$ cat config.mk
export PLATFORM = ihp-sg13g2
export DESIGN_NAME = cla_share_arbiter
export DESIGN_NICKNAME = d
export VERILOG_FILES = /design/src/rtl/cla_share_arbiter.sv
export SDC_FILE = /design/constraint.sdc
export NUM_CORES = 1
export LEC_CHECK = 0
export BUFFER_PORTS_ARGS = -buffer_cell sg13g2_buf_4
export CORE_MARGIN = 20
export CORE_UTILIZATION = 35
export DETAILED_ROUTE_END_ITERATION = 12
export PLACE_DENSITY = 0.56
export SLEW_MARGIN = 20
export SYNTH_ARGS = -nofsm -noshare
export SYNTH_HDL_FRONTEND = slang
export SYNTH_SLANG_ARGS = --single-unit
$ cat constraint.sdc
create_clock -name clk -period 1.8 [get_ports clk]
set_input_delay 0 -clock clk [delete_from_list [all_inputs] [get_ports clk]]
set_output_delay 0 -clock clk [all_outputs]
set_load 0.03 [all_outputs]
$ cat src/rtl/cla_share_arbiter.sv
// Round-robin front end that time-shares one external 8-bit CLA between two
// requesters, waits a fixed settle time, then returns a (optionally) saturated sum.
module cla_share_arbiter #(
    parameter int unsigned SETTLE_CYCLES = 2,
    parameter bit          SAT_EN        = 1'b1
) (
    input  logic       clk,
    input  logic       rst_n,

    input  logic       req0_valid,
    input  logic [7:0] req0_a,
    input  logic [7:0] req0_b,
    output logic       req0_ready,

    input  logic       req1_valid,
    input  logic [7:0] req1_a,
    input  logic [7:0] req1_b,
    output logic       req1_ready,

    output logic [7:0] add_a,
    output logic [7:0] add_b,
    input  logic [8:0] add_sum,

    output logic       rsp_valid,
    input  logic       rsp_ready,
    output logic       rsp_id,
    output logic [7:0] rsp_sum,
    output logic       rsp_ovf,
    output logic       rsp_uvf,

    output logic       busy,
    output logic [7:0] sat_cnt
);

    typedef enum logic [1:0] {
        ST_IDLE,
        ST_WAIT,
        ST_RESP
    } state_t;

    localparam logic [3:0] SETTLE_LOAD = 4'(SETTLE_CYCLES - 1);

    state_t     state;
    state_t     state_nxt;
    logic [3:0] settle_cnt;
    logic       last_grant;
    logic       grant0;
    logic       grant1;
    logic       capture;

    logic       ovf_c;
    logic       uvf_c;
    logic [7:0] sum_c;
    logic       unused_carry;

    assign unused_carry = add_sum[8];

    // Grant is combinational in IDLE; rst_n gates it so readys are zero during reset.
    always_comb begin
        state_nxt = state;
        grant0    = 1'b0;
        grant1    = 1'b0;
        case (state)
            ST_IDLE: begin
                if (rst_n) begin
                    if (req0_valid && (!req1_valid || last_grant)) begin
                        grant0 = 1'b1;
                    end else if (req1_valid) begin
                        grant1 = 1'b1;
                    end
                end
                if (grant0 || grant1) begin
                    state_nxt = ST_WAIT;
                end
            end
            ST_WAIT: begin
                if (settle_cnt == '0) begin
                    state_nxt = ST_RESP;
                end
            end
            ST_RESP: begin
                if (rsp_ready) begin
                    state_nxt = ST_IDLE;
                end
            end
            default: state_nxt = ST_IDLE;
        endcase
    end

    assign req0_ready = grant0;
    assign req1_ready = grant1;
    assign busy       = (state != ST_IDLE);
    assign capture    = (state == ST_WAIT) && (settle_cnt == '0);

    always_comb begin
        ovf_c = ~add_a[7] & ~add_b[7] &  add_sum[7];
        uvf_c =  add_a[7] &  add_b[7] & ~add_sum[7];
        sum_c = add_sum[7:0];
        if (SAT_EN && ovf_c) begin
            sum_c = 8'h7F;
        end else if (SAT_EN && uvf_c) begin
            sum_c = 8'h80;
        end
    end

    always_ff @(posedge clk or negedge rst_n) begin
        if (!rst_n) begin
            state <= ST_IDLE;
        end else begin
            state <= state_nxt;
        end
    end

    always_ff @(posedge clk or negedge rst_n) begin
        if (!rst_n) begin
            add_a      <= '0;
            add_b      <= '0;
            rsp_id     <= 1'b0;
            last_grant <= 1'b1;
            settle_cnt <= '0;
        end else if (grant0 || grant1) begin
            add_a      <= grant1 ? req1_a : req0_a;
            add_b      <= grant1 ? req1_b : req0_b;
            rsp_id     <= grant1;
            last_grant <= grant1;
            settle_cnt <= SETTLE_LOAD;
        end else if (state == ST_WAIT && settle_cnt != '0) begin
            settle_cnt <= settle_cnt - 4'd1;
        end
    end

    always_ff @(posedge clk or negedge rst_n) begin
        if (!rst_n) begin
            rsp_valid <= 1'b0;
            rsp_sum   <= '0;
            rsp_ovf   <= 1'b0;
            rsp_uvf   <= 1'b0;
            sat_cnt   <= '0;
        end else if (capture) begin
            rsp_valid <= 1'b1;
            rsp_sum   <= sum_c;
            rsp_ovf   <= ovf_c;
            rsp_uvf   <= uvf_c;
            if ((ovf_c || uvf_c) && sat_cnt != '1) begin
                sat_cnt <= sat_cnt + 8'd1;
            end
        end else if (state == ST_RESP && rsp_ready) begin
            rsp_valid <= 1'b0;
        end
    end

endmodule

$ cat ihp-sg13g2_excerpts/config.mk
# From ihp-sg13g2/config.mk (excerpt)
# The design's config.mk overrides what is set with ?=.
export DONT_USE_CELLS += \
sg13g2_lgcp_1 \
sg13g2_sighold \
sg13g2_slgcp_1 \
sg13g2_dfrbp_2
export IO_PLACER_V ?= Metal2
export IO_PLACER_H ?= Metal3
export CORE_MARGIN ?= 17.5
export PLACE_DENSITY ?= 0.65
export MIN_ROUTING_LAYER    ?= Metal2
export MAX_ROUTING_LAYER    ?= Metal5
$ cat ihp-sg13g2_excerpts/tech.lef
# From ihp-sg13g2/lef/sg13g2_tech.lef (excerpt)
LAYER Metal2
  TYPE ROUTING ;
  DIRECTION VERTICAL ;
  PITCH 0.48 ;
  WIDTH 0.20 ;
END Metal2
LAYER Metal3
  TYPE ROUTING ;
  DIRECTION HORIZONTAL ;
  PITCH 0.42 ;
  WIDTH 0.20 ;
END Metal3
LAYER Metal4
  TYPE ROUTING ;
  DIRECTION VERTICAL ;
  PITCH 0.48 ;
  WIDTH 0.20 ;
END Metal4
LAYER Metal5
  TYPE ROUTING ;
  DIRECTION HORIZONTAL ;
  PITCH 0.42 ;
  WIDTH 0.20 ;
END Metal5
# From ihp-sg13g2/lef/sg13g2_stdcell.lef (excerpt)
SITE CoreSite
  CLASS CORE ;
  SIZE 0.48 BY 3.78 ;
END CoreSite
$ cat ihp-sg13g2_excerpts/setRC.tcl
# From ihp-sg13g2/setRC.tcl (excerpt)
# Resistance in kohm and capacitance in pF, per um of wire. Final timing uses extracted values instead.
set_layer_rc -layer Metal2 -resistance 2.53519E-03 -capacitance 1.69121E-04
set_layer_rc -layer Metal3 -resistance 1.54329E-03 -capacitance 1.82832E-04
set_layer_rc -layer Metal4 -resistance 6.31424E-04 -capacitance 1.66454E-04
set_layer_rc -layer Metal5 -resistance 6.84051E-04 -capacitance 8.57431E-05
set_wire_rc -signal -resistance 2.07259E-03 -capacitance 1.73072E-04
set_wire_rc -clock -resistance 2.48603E-03 -capacitance 1.44812E-04
$ cat ihp-sg13g2_excerpts/cells.lib
/* Parts of the Liberty data used for synthesis and timing (excerpt, values as in the source).
   Cells: for some kinds of gate, the type with the most instances after synthesis (run 1). It also
   covers part of the worst setup path after layout (run 1). Some of that path's arcs have their
   delay table, with only the index points near the path's slews and loads. Of an arc's conditions,
   only those that set its delay on the path are kept. Further tables are examples, with their first
   few index points only. Other cells, attributes and tables are omitted. */
/* ihp-sg13g2/lib/sg13g2_stdcell_typ_1p20V_25C.lib */
library (sg13g2_stdcell_typ_1p20V_25C) {
  delay_model : table_lookup;
  capacitive_load_unit (1,pf);
  leakage_power_unit : "1pW";
  time_unit : "1ns";
  voltage_unit : "1V";
  nom_temperature : 25;
  nom_voltage : 1.2;
  operating_conditions (sg13g2_stdcell_typ_1p20V_25C) {
    process : 1;
    temperature : 25;
    voltage : 1.2;
  }
  power_lut_template (POWER_7x7ds1) {
    variable_1 : input_transition_time;
    variable_2 : total_output_net_capacitance;
  }
  lu_table_template (TIMING_DELAY_7x7ds1) {
    variable_1 : input_net_transition;
    variable_2 : total_output_net_capacitance;
  }
  power_lut_template (passive_POWER_7x1ds1) {
    variable_1 : input_transition_time;
  }
  cell (sg13g2_a22oi_1) {
    area : 10.8486;
    cell_leakage_power : 138.865;
    pin (Y) {
      direction : "output";
      function : "!((A1*A2)+(B1*B2))";
      timing () {
        related_pin : "A2";
        timing_sense : negative_unate;
        timing_type : combinational;
        when : "(A1 * B1)";
        cell_fall (TIMING_DELAY_7x7ds1) {
          index_1 ("0.0966, 0.174");
          index_2 ("0.001, 0.0234");
          values ( \
            "0.0785711, 0.180684", \
            "0.0991092, 0.213344" \
          );
        }
      }
    }
    pin (A1) {
      direction : "input";
      capacitance : 0.00310361;
    }
    pin (A2) {
      direction : "input";
      capacitance : 0.00309569;
    }
    pin (B1) {
      direction : "input";
      capacitance : 0.00303787;
    }
    pin (B2) {
      direction : "input";
      capacitance : 0.00301539;
    }
  }
  cell (sg13g2_and4_1) {
    area : 14.5152;
    pin (X) {
      direction : "output";
      function : "(A*B*C*D)";
      timing () {
        related_pin : "C";
        timing_sense : positive_unate;
        timing_type : combinational;
        cell_rise (TIMING_DELAY_7x7ds1) {
          index_1 ("0.0966, 0.174");
          index_2 ("0.001, 0.0234, 0.039");
          values ( \
            "0.163985, 0.247489, 0.292928", \
            "0.185561, 0.270213, 0.315775" \
          );
        }
      }
    }
    pin (A) {
      direction : "input";
      capacitance : 0.00236977;
    }
    pin (B) {
      direction : "input";
      capacitance : 0.00249579;
    }
    pin (C) {
      direction : "input";
      capacitance : 0.00249119;
    }
    pin (D) {
      direction : "input";
      capacitance : 0.00249915;
    }
  }
  cell (sg13g2_dfrbpq_1) {
    area : 48.9888;
    cell_leakage_power : 510.516;
    pin (Q) {
      direction : "output";
      function : "IQ";
      timing () {
        related_pin : "CLK";
        timing_sense : non_unate;
        timing_type : rising_edge;
        cell_fall (TIMING_DELAY_7x7ds1) {
          index_1 ("0.0186, 0.0966");
          index_2 ("0.001, 0.0234");
          values ( \
            "0.154285, 0.209118", \
            "0.191894, 0.246853" \
          );
        }
      }
    }
    pin (CLK) {
      direction : "input";
      capacitance : 0.00276968;
      internal_power () {
        rise_power (passive_POWER_7x1ds1) {
          index_1 ("0.0186, 0.0966");
          values ( \
            "0.0110468, 0.0106605" \
          );
        }
      }
    }
    pin (D) {
      direction : "input";
      capacitance : 0.00141962;
    }
    pin (RESET_B) {
      direction : "input";
      capacitance : 0.00508666;
    }
    ff (IQ,IQN) {
      clear : "RESET_B'";
      clocked_on : "CLK";
      next_state : "D";
    }
  }
  cell (sg13g2_dlygate4sd3_1) {
    area : 16.3296;
    pin (X) {
      direction : "output";
      function : "A";
      timing () {
        related_pin : "A";
        timing_sense : positive_unate;
        timing_type : combinational;
        cell_fall (TIMING_DELAY_7x7ds1) {
          index_1 ("0.0186, 0.0966, 0.174");
          index_2 ("0.001, 0.0234");
          values ( \
            "0.35893, 0.437052", \
            "0.402075, 0.480173", \
            "0.438218, 0.516379" \
          );
        }
      }
    }
    pin (A) {
      direction : "input";
      capacitance : 0.00150175;
    }
  }
  cell (sg13g2_inv_1) {
    area : 5.4432;
    cell_leakage_power : 63.0032;
    pin (Y) {
      direction : "output";
      function : "!(A)";
    }
    pin (A) {
      direction : "input";
      capacitance : 0.00286745;
    }
  }
  cell (sg13g2_nor2_1) {
    area : 7.2576;
    pin (Y) {
      direction : "output";
      function : "!(A+B)";
      timing () {
        related_pin : "B";
        timing_sense : negative_unate;
        timing_type : combinational;
        cell_rise (TIMING_DELAY_7x7ds1) {
          index_1 ("0.0186, 0.0966, 0.174");
          index_2 ("0.001, 0.0234, 0.039");
          values ( \
            "0.0354437, 0.167884, 0.257977", \
            "0.0583183, 0.203188, 0.293381", \
            "0.0706742, 0.236449, 0.327929" \
          );
        }
      }
    }
    pin (A) {
      direction : "input";
      capacitance : 0.00304068;
    }
    pin (B) {
      direction : "input";
      capacitance : 0.00291906;
    }
  }
  cell (sg13g2_o21ai_1) {
    area : 9.072;
    cell_leakage_power : 126.64;
    pin (Y) {
      direction : "output";
      function : "!((A1+A2)*B1)";
      internal_power () {
        related_pin : "B1";
        rise_power (POWER_7x7ds1) {
          index_1 ("0.0186, 0.0966");
          index_2 ("0.001, 0.0234");
          values ( \
            "0.00172614, 0.00224959", \
            "0.00156982, 0.00200902" \
          );
        }
      }
    }
    pin (A1) {
      direction : "input";
      capacitance : 0.00337155;
    }
    pin (A2) {
      direction : "input";
      capacitance : 0.0033406;
    }
    pin (B1) {
      direction : "input";
      capacitance : 0.00320963;
    }
  }
}
Word-level counts from Yosys, hierarchy flattened
Cells that the tools add are included.
- register bits after elaboration: 43
- output and inout bits: 39
- word-level logic and storage cells: 65
- add/subtract/negate cells: 2
- equality and inequality tests: 6
- mux-type cells: 21
- bitwise logic cells: 7
- reduce and logical (&&, ||, !) cells: 18
- operator list (operator ; number):
    8-bit two-way mux ; 4
    1-bit two-way mux ; 11
    8-bit by 1-bit adder with 8-bit output, second input constant ; 1
    4-bit two-way mux ; 2
    8-bit != test, second input constant ; 1
    2-bit two-way mux ; 3
    2-bit != test, second input constant ; 3
    2-bit case mux with 3 select lines ; 1
    2-bit nonzero test ; 3
    1-bit logical AND ; 5
    1-bit AND ; 4
    4-bit logical NOT ; 1
    1-bit logical OR ; 4
    4-bit nonzero test ; 1
    4-bit by 1-bit subtractor with 4-bit output, second input constant ; 1
    1-bit NOT ; 3
    3-bit AND reduction ; 1
    2-bit by 1-bit == test with 1-bit output, second input constant ; 1
    2-bit == test, second input constant ; 1
    2-bit logical NOT ; 1
    2-bit AND reduction ; 1
    1-bit logical NOT ; 1

Depth between registers and ports, before layout
Gate-level depths: netlist (run 1).
- depth after elaboration: 9
- depth in mapped cells: 7
- gate-level depth less buffers: 4

Worst setup path before layout (run 1)
Ideal clock, no wire load.
- path kind: register to register
- from: register add_b[7]
- to: register sat_cnt[6]
- arrival: 1.046 ns
- data required time: 1.677 ns
- slack: 0.632 ns
- cell stages (with the launch flop): 5
- path buffers: 0
- path through: dfrbpq_1 nand2b_1 mux2_1 nor4_2 mux2_1
- longest elaborated chain between the ends: 6
- ends and longest elaborated chain (item ; line ; text):
    start: declaration ; 21 ; output logic [7:0] add_b,
    start signal: assignment ; 123 ; add_b <= grant1 ? req1_b : req0_b;
    1-bit NOT ; 96 ; ovf_c = ~add_a[7] & ~add_b[7] & add_sum[7];
    1-bit AND (2 in series) ; 96 ;
    1-bit logical OR * ; 144 ; if ((ovf_c || uvf_c) && sat_cnt != '1) begin
    1-bit logical AND * ; 144 ;
    2-bit AND reduction (no source line) * ; - ;
    end signal: assignment ; 145 ; sat_cnt <= sat_cnt + 8'd1;
    end: declaration ; 32 ; output logic [7:0] sat_cnt
Mark *: on every way between the ends. The rest lies on a longest branch, timed or not.
A chain may end at the register's enable or synchronous reset.

Final worst setup path (run 1)
- from: register state[1]
- to: register add_b[3]
- longest elaborated chain between the ends: 3
- ends and longest elaborated chain (item ; line ; text):
    start: declaration ; 43 ; state_t state;
    start signal: assignment ; 110 ; state <= state_nxt;
    2-bit logical NOT * ; 63 ; case (state)
    1-bit two-way mux ; 63 ;
    8-bit two-way mux / 1-bit logical OR (equally long branches) ; 123, 121 ;
Marks and branches as above.

Cells and area after synthesis (run 1), for the excerpt's cell types
- instances and area (cell type ; number ; area of all instances (sq um)):
    dfrbpq_1 ; 43 ; 2106.5
    o21ai_1 ; 20 ; 181.4
    inv_1 ; 20 ; 108.9
    a22oi_1 ; 15 ; 162.7
    nor2_1 ; 8 ; 58.1
    and4_1 ; 3 ; 43.5
    other types (21) ; 98 ; 1061.4
    total ; 207 ; 3722.6

Worst setup path after layout (run 1), arc by arc
Loads are pin plus wire capacitance. Wire resistance can move a delay away from a plain table lookup.
- path kind: register to register
- launch clock arrival: 0.2291 ns
- arcs (cell type ; pins ; edges ; input wire delay (ns) ; slew at the input (ns) ; load (pF) ; cell delay (ns) ; arrival at the output (ns)):
    dfrbpq_1 ; CLK to Q ; rise to fall ; 0.0000 ; 0.0476 ; 0.0147 ; 0.2017 ; 0.4308
    nor2_1 ; B to Y ; fall to rise ; 0.0001 ; 0.0531 ; 0.0101 ; 0.1013 ; 0.5322
    and4_1 ; C to X ; rise to rise ; 0.0001 ; 0.1019 ; 0.0093 ; 0.1964 ; 0.7287
    buf_1 ; A to X ; rise to rise ; 0.0000 ; 0.0611 ; 0.0406 ; 0.1815 ; 0.9103
    buf_1 ; A to X ; rise to rise ; 0.0004 ; 0.1707 ; 0.0391 ; 0.2131 ; 1.1237
    a22oi_1 ; A2 to Y ; rise to fall ; 0.0005 ; 0.1649 ; 0.0056 ; 0.1196 ; 1.2438
    dlygate4sd3_1 ; A to X ; fall to fall ; 0.0000 ; 0.0751 ; 0.0045 ; 0.4023 ; 1.6462
    o21ai_1 ; B1 to Y ; fall to rise ; 0.0000 ; 0.0410 ; 0.0021 ; 0.0371 ; 1.6833
- arrival: 1.6833 ns
- data required time: 1.8964 ns
- slack: 0.2131 ns

==> results.json, run 1 <==
{
  "run_status": "finished, final reports clean",
  "place_ws_ps": 508.6,
  "n_antenna_cell": 0,
  "route.metal3.wl_um": 3206,
  "grt_pass1_vias": 2054,
  "syn_avg_cell_area_um2": 17.99,
  "number_of_max_fanout_violations_in_the_final_report": 0,
  "wl_um": 8682,
  "first_drt_pass_iteration_count": 4,
  "worst_path_largest_cell_delay_ps": 400,
  "clock_tree_from_tritoncts": "done",
  "cellLeakagePower_nw": 321.4,
  "cts_setup_buffers": 0,
  "pwr_density_cell_mw_per_mm2": 663.2,
  "worst-endpoint-required_ps": 1900,
  "die_x_um": 143.1,
  "tightestPinTransition_ps": 237.1,
  "total_die_area_mm2": 0.02049,
  "top_layer": "Metal4",
  "timing_hold_violations_final": 0,
  "synthTopCellsByCount": "sg13g2_dfrbpq_1 (43), sg13g2_inv_1 (20), sg13g2_o21ai_1 (20), sg13g2_a22oi_1 (15), sg13g2_nor3_1 (12)",
  "maxSlewViolCount": 0,
  "cts_resized": 0,
  "tapcell.inserted": 0,
  "via_per_inst": 5.217,
  "finalSetupTns_ps": 0,
  "crit_path_top_delay_cell": "sg13g2_dlygate4sd3_1",
  "first_pass_grt_wire_length_um": 13540,
  "final_layout_size_suffix_gt1_share_pct": 28.03,
  "synthesis.nets": 253,
  "placement.io_buffers": 83,
  "grt_start_max_net_pins": 9,
  "area.growth.synth_to_final_pct": 52.39,
  "synthDominantAreaCellType": "sg13g2_dfrbpq_1",
  "yosysUniqueCellTypes": 27,
  "total_via_count_in_the_routed_design": 1805,
  "dr.first_iter.drc_count": 92,
  "hold_class": "in2reg",
  "wl_metal4_um": 82,
  "critical_path.startpoint_type": "flip-flop",
  "ant_nets": 0,
  "insertion_delay_ps": 230,
  "critical_path.most_common_cell": "sg13g2_buf_1",
  "synthFlopType": "sg13g2_dfrbpq_1",
  "pin_count": 85,
  "critical_path_peak_fanout": 8,
  "drt_drc_violations_left": 0,
  "post_drt_wl_per_cell_um": 25.09,
  "cts_buffer_depth": 2,
  "fin_crit_sh_pct": 88.16,
  "cap_viol_max_count": 0,
  "post_synth_main_area_contributors": "sg13g2_dfrbpq_1 (57%), sg13g2_o21ai_1 (4.9%), sg13g2_a22oi_1 (4.4%)",
  "routedLengthmetal2_um": 5394,
  "arrival_ps": 1680,
  "gp_congestion": 0.5341,
  "root_buffer": "sg13g2_buf_4",
  "core_mm2": 0.01010,
  "netlist.area_leader.share_pct": 56.59,
  "initial_antenna_violation_count": 0,
  "synth_seq_cells": 43,
  "post-route-min-period_ps": 1587,
  "critical_path.cell_chain": "nor2_1 > and4_1 > buf_1 > buf_1 > a22oi_1 > dlygate4sd3_1 > o21ai_1",
  "n_fill_cell": 559,
  "numCtsBuffers": 9,
  "hold_bufs_at_cts": 33,
  "setup_slack_of_the_critical_path_after_layout_ps": 213.1,
  "setup_viol": 0,
  "syn-cell-area_mm2": 0.003723,
  "multiInputGateArea_mm2": 0.001419,
  "crit_path_end_kind": "flip-flop",
  "initial_utilization_pct": 36.88,
  "cts_max_level": 3,
  "path_delay_family": "buffers and inverters",
  "criticalPathCategory": "reg2reg",
  "max_slew_margin_pct": 90.54,
  "netlist_instances": 207,
  "yosysWarnings": 1,
  "critical_path.n_buffers_inverters": 3,
  "fmaxAchievable_mhz": 630.1,
  "overflow": 0,
  "synthMostInstantiatedCell": "sg13g2_dfrbpq_1",
  "numClockSinks": 43,
  "path_clk_slew_ps": 50,
  "num_rows": 26,
  "holdWs_ps": 16.45,
  "synth_seq_area_share_pct": 56.59,
  "final_cell_area_mm2": 0.005674,
  "die_height_um": 143.1,
  "seqCellArea_mm2": 0.002107,
  "place_hpwl_um": 6638,
  "grt_setup_unrepaired": "false",
  "skew_ps": 5.702,
  "fin_nets": 389,
  "design_power_total_mw": 3.763,
  "placed_area_mm2": 0.004977,
  "worst_ir_drop_vdd_v": 0.008658,
  "grt_util_all_layers_pct": 6.036
}
-- logic make-up (layout without fill, tap and decap cells) --
family	count (synthesis)	count (layout)	share of synthesized area, %
flip-flops	43	43	56.59
multiplexers	7	7	3.412
AND/OR/NAND/NOR	68	68	18.23
buffers and inverters	30	169	5.313
XOR/XNOR	2	2	0.7798
AO/OA/AOI/OAI	57	57	15.68
-- cells in the final DEF, fill, tap and decap left out, types with 11 or more instances in the layout --
cell	instances
sg13g2_buf_4	92
sg13g2_dfrbpq_1	43
sg13g2_dlygate4sd3_1	33
sg13g2_inv_1	25
sg13g2_o21ai_1	20
sg13g2_buf_1	19
sg13g2_a22oi_1	15
sg13g2_nor3_1	12
sg13g2_a21oi_1	11
sg13g2_a21o_1	11
-- sequential cells by signal (all words and copies together), names as in the netlist --
| register | flops |
|---|---|
| last_grant | 1 |
| add_b | 8 |
| rsp_sum | 8 |
| rsp_uvf | 1 |
| rsp_id | 1 |
| settle_cnt | 4 |
| rsp_valid | 1 |
| add_a | 8 |
| rsp_ovf | 1 |
| sat_cnt | 8 |
| state | 2 |
-- final timing paths --
kind / start / endpoint / slack, ps / depth (start not counted)
setup reg to reg: state[1]$_DFFE_PN0P_ / add_b[3]$_DFFE_PN0P_ / 210 / 7
hold reg to reg: rsp_uvf$_DFFE_PN0P_ / rsp_uvf$_DFFE_PN0P_ / 290 / 2
min in group asynchronous: rst_n / rsp_sum[1]$_DFFE_PN0P_ / 330 / 2
hold / removal: add_sum[7] / rsp_uvf$_DFFE_PN0P_ / 20 / 3
max in group asynchronous: rst_n / rsp_sum[6]$_DFFE_PN0P_ / 920 / 4
setup / recovery: state[1]$_DFFE_PN0P_ / add_b[3]$_DFFE_PN0P_ / 210 / 7
-- cell type report --
class | count | area share [%]
inverter | 20 | 1.919
timing repair buffer | 135 | 33.16
clock inverter | 5 | 0.4797
clock buffer | 9 | 2.303
multi-input combinational | 134 | 25.01
sequential | 43 | 37.13
-- layer usage --
metal   vias to the layer above  global-route usage, %
Metal5                        -                      0
Metal4                        0                 0.1614
Metal3                        7                  8.101
Metal2                      766                  16.99
Metal1                     1032                      -
-- report_power, final --
group / switching, mW / internal (mW)
Clock: 0.220 / 0.192
Combinational: 0.719 / 0.695
Sequential: 0.154 / 1.78
-- tightest hold or removal path, cell delays in order --
cell and delay (ps):
sg13g2_buf_4 80, sg13g2_nand3b_1 90, sg13g2_o21ai_1 50
-- through the flow --
stage | std cells | utilization, %
6_report | 346 | 56.20
4_1_cts | 346 | 56.20
3_5_place_dp | 299 | 49.30
3_3_place_gp | 299 | 49.30
5_1_grt | 346 | 56.20
2_1_floorplan | 207 | -
(Power assumes the default switching activity.)
==> run 2: changes to the inputs <==
--- a/config.mk
+++ b/config.mk
@@ -7,9 +7,9 @@
 export LEC_CHECK = 0
 export BUFFER_PORTS_ARGS = -buffer_cell sg13g2_buf_4
 export CORE_MARGIN = 20
-export CORE_UTILIZATION = 35
+export CORE_UTILIZATION = 54
 export DETAILED_ROUTE_END_ITERATION = 12
-export PLACE_DENSITY = 0.56
+export PLACE_DENSITY = 0.83
 export SLEW_MARGIN = 20
 export SYNTH_ARGS = -nofsm -noshare
 export SYNTH_HDL_FRONTEND = slang
==> results.json, run 2 (synthesized netlist as in run 1, its figures left out) <==
{
  "grt_setup_unrepaired": "false",
  "worst-endpoint-required_ps": 1870,
  "via_per_inst": 5.974,
  "crit_path_end_kind": "flip-flop",
  "gp_congestion": 0.5498,
  "insertion_delay_ps": 230,
  "setup_viol": 0,
  "ant_nets": 0,
  "number_of_max_fanout_violations_in_the_final_report": 0,
  "tapcell.inserted": 0,
  "place_ws_ps": 442.8,
  "final_layout_size_suffix_gt1_share_pct": 28.74,
  "die_x_um": 123.0,
  "grt_start_max_net_pins": 9,
  "die_height_um": 123.0,
  "tightestPinTransition_ps": 238.4,
  "critical_path_peak_fanout": 7,
  "fmaxAchievable_mhz": 615.2,
  "skew_ps": 6.608,
  "first_pass_grt_wire_length_um": 14730,
  "layout_common_cells": "sg13g2_buf_4 (92), sg13g2_dfrbpq_1 (43), sg13g2_dlygate4sd3_1 (29)",
  "fin_nets": 384,
  "worst_ir_drop_vdd_v": 0.004203,
  "post-route-min-period_ps": 1625,
  "wl_um": 9683,
  "timing_hold_violations_final": 0,
  "numCtsBuffers": 9,
  "numClockSinks": 43,
  "cellLeakagePower_nw": 114.8,
  "core_mm2": 0.006554,
  "final_cell_area_mm2": 0.005603,
  "grt_util_all_layers_pct": 8.879,
  "cts_setup_buffers": 0,
  "pin_count": 85,
  "placement.io_buffers": 83,
  "fin_crit_sh_pct": 90.30,
  "hold_class": "in2reg",
  "initial_utilization_pct": 56.81,
  "root_buffer": "sg13g2_buf_4",
  "clock_tree_from_tritoncts": "done",
  "total_die_area_mm2": 0.01514,
  "cts_buffer_depth": 2,
  "area.growth.synth_to_final_pct": 50.49,
  "placed_area_mm2": 0.004970,
  "cap_viol_max_count": 0,
  "arrival_ps": 1700,
  "setup_slack_of_the_critical_path_after_layout_ps": 174.5,
  "dr.first_iter.drc_count": 114,
  "place_hpwl_um": 6863,
  "pwr_density_cell_mw_per_mm2": 682.3,
  "finalSetupTns_ps": 0,
  "post_drt_wl_per_cell_um": 28.40,
  "criticalPathCategory": "reg2reg",
  "max_slew_margin_pct": 90.49,
  "maxSlewViolCount": 0,
  "first_drt_pass_iteration_count": 4,
  "cts_max_level": 3,
  "path_clk_slew_ps": 50,
  "run_status": "finished, final reports clean",
  "initial_antenna_violation_count": 0,
  "n_fill_cell": 218,
  "num_rows": 21,
  "drt_drc_violations_left": 0,
  "grt_pass1_vias": 2004,
  "total_via_count_in_the_routed_design": 2037,
  "overflow": 0,
  "critical_path.startpoint_type": "flip-flop",
  "n_antenna_cell": 0,
  "layout_commonest_cell": "sg13g2_buf_4"
}
==> run 2: changes by cell type in the layout (fill, tap and decap cells not counted), sizes merged <==
cell         previous run  this run
buf                   111       110
dlygate4sd3            33        29
==> run 2: worst max-delay path, cell delays in order (launching register included) <==
cell,delay [ps]
sg13g2_dfrbpq_1,200
sg13g2_nor2_1,130
sg13g2_and4_1,250
sg13g2_buf_2,150
sg13g2_buf_1,170
sg13g2_a22oi_1,90
sg13g2_dlygate4sd3_1,400
sg13g2_o21ai_1,80
==> run 2: final timing paths <==
| check | from | end | slack (ps) | cells after the start |
|---|---|---|---|---|
| max | state[0]$_DFFE_PN0P_ | add_b[5]$_DFFE_PN0P_ | 170 | 7 |
| min | req0_a[4] | add_a[4]$_DFFE_PN0P_ | 6 | 3 |
| max reg2reg | state[0]$_DFFE_PN0P_ | add_b[5]$_DFFE_PN0P_ | 170 | 7 |
| min reg2reg | rsp_uvf$_DFFE_PN0P_ | rsp_uvf$_DFFE_PN0P_ | 300 | 2 |
| max in group asynchronous | rst_n | settle_cnt[3]$_DFFE_PN0P_ | 750 | 5 |
| min in group asynchronous | rst_n | add_a[1]$_DFFE_PN0P_ | 350 | 2 |
==> run 2: repair_timing <==
| action | CTS | global route |
|---|---|---|
| gates resized for setup | 0 | 1 |
| hold buffers | 29 | 0 |
| hold endpoints to repair | 18 | 0 |
| endpoints found under the setup margin | 0 | 1 |
==> run 2: layout make-up <==
cell class	count	area (um2)	share of cell area, %
flip-flops and latches	43	2107	37.60
multi-input cells	134	1419	25.32
repair buffers	130	1811	32.32
clock buffers	9	130.6	2.332
clock inverters	5	27.22	0.4858
inverters	20	108.9	1.943
==> run 2: report_power, final <==
group          internal [mW]  switching, mW  total [mW]
clock                  0.192          0.221       0.413
sequential              1.78          0.175        1.96
combinational          0.684          0.768        1.45
==> run 2: routing by layer <==
layer	up-vias	global-route usage [%]	wire [um]
Metal3	72	10.36	3206
Metal1	1026	-	-
Metal5	-	0	27
Metal2	937	27.43	6019
Metal4	2	0	430
==> run 2: metrics by stage <==
stage,util (%),cells,power (mW),hold WS (ps)
floorplan,-,207,2.688,81.01
global placement,75.83,298,3.272,163.2
detailed placement,75.83,298,3.313,165.6
CTS,85.47,341,3.791,1.898
global route,85.49,341,3.996,10.21
finish,85.49,341,3.823,5.521
